## src/rtl/dram_pkg.sv

```systemverilog
// Shared types and sizing for the DRAM cache-block responder and its MIG-style app port.
package dram_pkg;

   localparam int BURST_BITS        = 128;
   localparam int CACHE_BLOCK_BYTES = 64;
   localparam int DRAM_ADDR_BITS    = 27;
   localparam int BURST_STRIDE      = 8;
   localparam int BEATS             = CACHE_BLOCK_BYTES * 8 / BURST_BITS;
   localparam int BLOCK_BITS        = BEATS * BURST_BITS;
   localparam int MASK_BITS         = BURST_BITS / 8;
   // Beat index plus one extra bit that flags "all beats transferred".
   localparam int CNT_BITS          = $clog2(BEATS) + 1;

   localparam logic [2:0] APP_CMD_READ  = 3'b001;
   localparam logic [2:0] APP_CMD_WRITE = 3'b000;

   localparam logic [DRAM_ADDR_BITS-1:0] BLOCK_ALIGN_MASK = DRAM_ADDR_BITS'(32'h1F);

   typedef enum logic [2:0] {
      ST_IDLE,
      ST_RD_ISSUE,
      ST_RD_DONE,
      ST_WR_ISSUE,
      ST_WR_DONE
   } state_e;

   function automatic logic [DRAM_ADDR_BITS-1:0] block_align(input logic [DRAM_ADDR_BITS-1:0] a);
      return a & ~BLOCK_ALIGN_MASK;
   endfunction

endpackage

```

## src/rtl/dram_block_responder.sv

```systemverilog
// Serves one 512-bit block read/write as four 128-bit app bursts; commands start the cycle after acceptance.
// Stalls on app_rdy / app_wdf_rdy with stable outputs; ready is low whenever a block is in flight.
module dram_block_responder
   import dram_pkg::*;
(
   input  logic                      clk,
   input  logic                      rst,
   input  logic                      init_calib_complete,
   output logic                      read_ready,
   input  logic                      read_request,
   input  logic [DRAM_ADDR_BITS-1:0] read_address,
   output logic                      read_response,
   output logic [BLOCK_BITS-1:0]     read_data,
   output logic                      write_ready,
   input  logic                      write_request,
   input  logic [DRAM_ADDR_BITS-1:0] write_address,
   input  logic [BLOCK_BITS-1:0]     write_data,
   output logic [DRAM_ADDR_BITS-1:0] app_addr,
   output logic [2:0]                app_cmd,
   output logic                      app_en,
   input  logic                      app_rdy,
   output logic [BURST_BITS-1:0]     app_wdf_data,
   output logic                      app_wdf_wren,
   output logic                      app_wdf_end,
   output logic [MASK_BITS-1:0]      app_wdf_mask,
   input  logic                      app_wdf_rdy,
   input  logic [BURST_BITS-1:0]     app_rd_data,
   input  logic                      app_rd_data_valid
);

   state_e                           state_q, state_d;
   logic [DRAM_ADDR_BITS-1:0]        base_q, base_d;
   logic [DRAM_ADDR_BITS-1:0]        pend_addr_q, pend_addr_d;
   logic                             pend_vld_q, pend_vld_d;
   logic [CNT_BITS-1:0]              cmd_cnt_q, cmd_cnt_d;
   logic [CNT_BITS-1:0]              data_cnt_q, data_cnt_d;
   logic [BEATS-1:0][BURST_BITS-1:0] wr_data_q, wr_data_d;
   logic [BEATS-1:0][BURST_BITS-1:0] read_data_q, read_data_d;
   logic [BEATS-2:0][BURST_BITS-1:0] rd_buf_q, rd_buf_d;
   logic                             idle_rdy;
   logic [DRAM_ADDR_BITS-1:0]        cmd_off;

   always_ff @(posedge clk or negedge rst) begin
      if (!rst) begin
         state_q     <= ST_IDLE;
         base_q      <= '0;
         pend_addr_q <= '0;
         pend_vld_q  <= 1'b0;
         cmd_cnt_q   <= '0;
         data_cnt_q  <= '0;
         wr_data_q   <= '0;
         read_data_q <= '0;
         rd_buf_q    <= '0;
      end else begin
         state_q     <= state_d;
         base_q      <= base_d;
         pend_addr_q <= pend_addr_d;
         pend_vld_q  <= pend_vld_d;
         cmd_cnt_q   <= cmd_cnt_d;
         data_cnt_q  <= data_cnt_d;
         wr_data_q   <= wr_data_d;
         read_data_q <= read_data_d;
         rd_buf_q    <= rd_buf_d;
      end
   end

   always_comb begin
      state_d     = state_q;
      base_d      = base_q;
      pend_addr_d = pend_addr_q;
      pend_vld_d  = pend_vld_q;
      cmd_cnt_d   = cmd_cnt_q;
      data_cnt_d  = data_cnt_q;
      wr_data_d   = wr_data_q;
      read_data_d = read_data_q;
      rd_buf_d    = rd_buf_q;

      // Gated by rst so every output, ready included, reads 0 while held in reset.
      idle_rdy      = rst && (state_q == ST_IDLE) && init_calib_complete;
      read_ready    = idle_rdy;
      write_ready   = idle_rdy;
      read_response = (state_q == ST_RD_DONE);
      read_data     = read_data_q;

      app_en  = ((state_q == ST_RD_ISSUE) || (state_q == ST_WR_ISSUE)) && !cmd_cnt_q[CNT_BITS-1];
      app_cmd = (app_en && (state_q == ST_RD_ISSUE)) ? APP_CMD_READ : APP_CMD_WRITE;
      cmd_off = DRAM_ADDR_BITS'(cmd_cnt_q[CNT_BITS-2:0]) * DRAM_ADDR_BITS'(BURST_STRIDE);
      app_addr = app_en ? (base_q + cmd_off) : '0;

      app_wdf_wren = (state_q == ST_WR_ISSUE) && !data_cnt_q[CNT_BITS-1];
      app_wdf_end  = app_wdf_wren;
      app_wdf_data = app_wdf_wren ? wr_data_q[data_cnt_q[CNT_BITS-2:0]] : '0;
      app_wdf_mask = '0;

      unique case (state_q)
         ST_IDLE: begin
            if (idle_rdy && read_request) begin
               state_d    = ST_RD_ISSUE;
               base_d     = block_align(read_address);
               cmd_cnt_d  = '0;
               data_cnt_d = '0;
               // A write arriving with the read is parked and served right after it.
               if (write_request) begin
                  pend_vld_d  = 1'b1;
                  pend_addr_d = block_align(write_address);
                  wr_data_d   = write_data;
               end
            end else if (idle_rdy && write_request) begin
               state_d    = ST_WR_ISSUE;
               base_d     = block_align(write_address);
               wr_data_d  = write_data;
               cmd_cnt_d  = '0;
               data_cnt_d = '0;
            end
         end
         ST_RD_ISSUE: begin
            if (app_en && app_rdy) cmd_cnt_d = cmd_cnt_q + 1'b1;
            if (app_rd_data_valid && !data_cnt_q[CNT_BITS-1]) begin
               data_cnt_d = data_cnt_q + 1'b1;
               // Last beat goes straight into read_data so a partial block is never visible.
               if (data_cnt_q[CNT_BITS-2:0] == CNT_BITS'(BEATS - 1)) begin
                  read_data_d = {app_rd_data, rd_buf_q};
                  state_d     = ST_RD_DONE;
               end else begin
                  rd_buf_d[data_cnt_q[CNT_BITS-2:0]] = app_rd_data;
               end
            end
         end
         ST_RD_DONE: begin
            if (pend_vld_q) begin
               state_d    = ST_WR_ISSUE;
               base_d     = pend_addr_q;
               pend_vld_d = 1'b0;
               cmd_cnt_d  = '0;
               data_cnt_d = '0;
            end else begin
               state_d = ST_IDLE;
            end
         end
         ST_WR_ISSUE: begin
            if (app_en && app_rdy)            cmd_cnt_d  = cmd_cnt_q + 1'b1;
            if (app_wdf_wren && app_wdf_rdy)  data_cnt_d = data_cnt_q + 1'b1;
            if (cmd_cnt_d[CNT_BITS-1] && data_cnt_d[CNT_BITS-1]) state_d = ST_WR_DONE;
         end
         ST_WR_DONE: state_d = ST_IDLE;
         default:    state_d = ST_IDLE;
      endcase
   end

endmodule

```

## config.mk

```make
export PLATFORM = ihp-sg13g2
export DESIGN_NAME = dram_block_responder
export DESIGN_NICKNAME = d
export VERILOG_FILES = /design/src/rtl/dram_pkg.sv /design/src/rtl/dram_block_responder.sv
export SDC_FILE = /design/constraint.sdc
export NUM_CORES = 2
export LEC_CHECK = 0
export BUFFER_PORTS_ARGS = -buffer_cell sg13g2_buf_2
export CORE_MARGIN = 20
export CORE_UTILIZATION = 49
export CTS_CLUSTER_DIAMETER = 80
export CTS_CLUSTER_SIZE = 7
export DETAILED_ROUTE_END_ITERATION = 16
export GPL_ROUTABILITY_DRIVEN = 0
export PLACE_DENSITY = 0.85
export RECOVER_POWER = 25
export SLEW_MARGIN = 20
export SYNTH_ARGS = -nofsm -noshare
export SYNTH_HDL_FRONTEND = slang
export SYNTH_SLANG_ARGS = --single-unit
```

## constraint.sdc

```tcl
create_clock -name clk -period 1.36 [get_ports clk]
set_clock_uncertainty 0.05 [all_clocks]
set_input_delay 0.068 -clock clk [delete_from_list [all_inputs] [get_ports clk]]
set_output_delay 0.068 -clock clk [all_outputs]
set_load 0.1 [all_outputs]
```

==> summary.txt <==
Outcome
  – Status: complete, but fails checks
  – Failing checks: max-fanout violations, negative setup slack

Detailed routing
  – DR vias: 54.7k
  – DR vias/cell: just over 8
  – Wire per inst: roughly 68 um
  – Metal3 routed WL: ~160000 um
  – Metal2 WL: 216000 um
  – DR iter-0 viols: 6939
  – Drt pass-1 iters: 5
  – Antenna-violating nets left: 0
  – DR DRC count: 0
  – Post-Route WL: 447000 um
  – WL Metal4: 69100 um

Floorplan
  – Rows: 125
  – Die area: roughly 270000 um2
  – Width of the die: about 520 um
  – Starting density of the core: 49.6%
  – # Taps: 0
  – Die H: 518 um
  – CORE AREA: 226000 um2
  – Num ports: between 1k and 1.5k

Critical path
  – R2R cell count: 11
  – CP peak stage delay: about 0.34 ns
  – Critical path cell sequence: buf_1 > buf_1 > buf_1 > buf_1 > buf_1 > buf_8 > buf_4 > buf_1
  – WP buf/inv: 8
  – Worst path top cell family by delay: buffers and inverters
  – Slowest cell on crit path: buf_1
  – Critical Path AT: 1.95 ns
  – WP data required: 1.54 ns
  – Maximum fanout along the worst path: 8
  – CP Capture Type: async pin
  – CP Launch Type: input port
  – CP dominant cell by count: buf_1
  – Critical path depth: 8
  – Crit Path Category: in2async

Timing
  – Final setup violation count: ~2.7k
  – Unrepaired setup endpoints after global routing: true
  – Achievable clock frequency: 563 MHz
  – Max-slew violation count: 0
  – Setup TNS Final: -482.06 ns
  – Slew Limit Headroom: 82.3%
  – Slew at the pin closest to its max-slew limit: 0.444 ns
  – Setup ws final: -0.417 ns
  – Crit path time final: 1.78 ns
  – Period utilisation layout: 131%
  – Final Hold Fails: 0
  – Pins over their fanout limit: 1

Min path
  – Hold WC Path Type: in2reg
  – Hold Crit Depth: 3

Finish
  – Most frequent cells in the layout: dfrbpq_1 (1460), mux2_1 (1423), buf_2 (1334)
  – Commonest non-fill, non-tap cell in the layout: dfrbpq_1
  – Final instance area: 166000 um2
  – Finished Layout Cells: 6625
  – Syn-to-layout area delta: 48.1%
  – Nets: between 7k and 8k
  – Final Util: 73.4%
  – Share of cells above drive strength 1: 36.3%

Placed design
  – I/O Buffers: 1362
  – Placed cells: 5535
  – Area after DPL: ~130000 um2
  – Post-DP HPWL: 239000 um

Pwr
  – Cell-internal power: about 140 mW
  – Peak supply drop: ~36 mV
  – Seq pwr share: 44.9%
  – Pleak: 6160 nW
  – Power per Cell Area: 1320 nW/um2
  – Net Switching: 73.5 mW
  – Sw frac: 33.7%
  – Combinational share of power: 34.2%
  – Power share of the clock group: 20.9%

Yosys
  – Share of the synthesized area in the top cell type: ~64%
  – Mapped Area: roughly 110000 um2
  – Cell accounting for the most synthesized area: dfrbpq_1
  – Synth Area per Inst: approximately 31 um2
  – Register bit total from synthesis: 1462
  – Cell count after synthesis: 3643
  – Ys Warns: 1
  – Ranking of synthesized cells by area: dfrbpq_1 (64%), mux2_1 (23%), mux4_1 (4.4%), buf_8 (2.3%), buf_16 (2.2%)
  – Yosys cell types: 34
  – Register area share after synthesis: 64.0%

Global route
  – Initial antenna violation count: 11
  – Largest net degree at the start of global routing: 17
  – Grt ovf: 0
  – Vias in the first global route: 50.1k
  – Gr usage total: a little under a fifth
  – First-pass GRT wire length: ~540000 um

Clocking
  – CTS Root Cell: buf_16
  – Clock Sinks: 1462
  – Reg clk slew, reported paths: 0.03 ns
  – Cts bufs inserted: 260
  – Clock Latency Late Sink: 0.43 ns
  – CTS H-Tree Depth: 5
  – TritonCTS clock tree: built
  – CTS max path bufs: 4

Job
  – Max Cap Viol: 0
-- area by class of cell --
class	instances	area (um2)
multi-input combinational	1894	34300
fill	6703	60000
sequential	1462	71600
clock buffer	275	12500
timing repair buffer	2949	47000
clock inverter	5	30.8
tie	21	152
antenna	7	38.1
inverter	12	72.6
-- worst register-to-register path, delay by kind of cell (launching register included) --
family	cells	stage delay [ns]
compound gates	2	0.38
buf+inv	6	0.64
flops	1	0.18
simple gates	3	0.33
-- sequential cells by signal, summed over array words and instances, names as in the netlist --
| register | flops |
|---|---|
| pend_addr_q | 22 |
| state_q | 3 |
| read_data | 512 |
| wr_data_q | 512 |
| pend_vld_q | 1 |
| cmd_cnt_q | 3 |
| rd_buf_q | 384 |
| data_cnt_q | 3 |
| base_q | 22 |
-- kinds of logic after synthesis --
| kind of cell | after synthesis | synth area share, % |
|---|---|---|
| muxes | 1559 | 27.6 |
| other | 1 | 0.00649 |
| AOI/OAI and AO/OA | 86 | 0.819 |
| DFF | 1462 | 64.0 |
| and+or+nand+nor | 249 | 2.00 |
| buffers and inverters | 286 | 5.58 |
-- synthesized netlist by cell type (all sizes together) --
cell type / count
dfrbpq: 1462
mux2: 1431
buf: 274
and2: 174
mux4: 128
o21ai: 50
nand2: 31
a221oi: 22
nor2: 16
inv: 12
a21oi: 8
nor3: 7
nand3: 6
nand2b: 4
a21o: 3
a22oi: 3
and3: 2
nor2b: 2
nor4: 2
or3: 2
nand3b: 1
nand4: 1
or2: 1
tielo: 1
-- metrics by stage --
stage | hold slack (ns) | total power [mW] | setup slack, ns
4_1_cts | 0.0291 | 206 | -0.375
5_1_grt | 0.0408 | 221 | -0.480
6_report | 0.144 | 218 | -0.417
3_3_place_gp | 0.206 | 156 | -0.207
3_5_place_dp | 0.207 | 158 | -0.446
2_1_floorplan | 0.115 | 136 | -0.0878
-- path summary, 6_finish.rpt --
kind | startpoint | endpoint | slack (ns)
hold reg to reg | base_q[21] | base_q[21] | 0.24
min in group asynchronous | rst | rd_buf_q[72] | 0.37
setup reg to reg | state_q[2] | base_q[23] | -0.34
max in group clk | state_q[1] | app_wdf_data[6] | -0.35
setup / recovery | rst | base_q[22] | -0.42
hold / removal | write_data[343] | wr_data_q[343] | 0.14
-- per-layer routing --
metal	global-route usage, %	up-vias	part of all wire (%)
Metal2	48.0	28700	48
Metal3	24.4	5462	36
Metal1	-	20400	-
Metal5	0.0910	-	0.45
Metal4	4.58	186	15
-- timing repair --
item | CTS | global route
gates resized for setup | 506 | 258
endpoints found under the setup margin | 1364 | 1615
hold buffers | 691 | 0
setup buffers | 82 | 70
endpoints found under the hold margin | 1077 | 0
pin swaps | 26 | 46
-- power groups by stage --
stage | registers, mW | clock network (mW) | logic [mW]
2_1_floorplan | 110 | 0 | 25.3
3_3_place_gp | 93.8 | 0 | 62.0
3_5_place_dp | 94.4 | 0 | 63.2
4_1_cts | 94.7 | 43.2 | 68.2
5_1_grt | 98.5 | 46.4 | 75.8
6_report | 98.0 | 45.7 | 74.6
No activity file was read; power rests on OpenSTA's default activity.
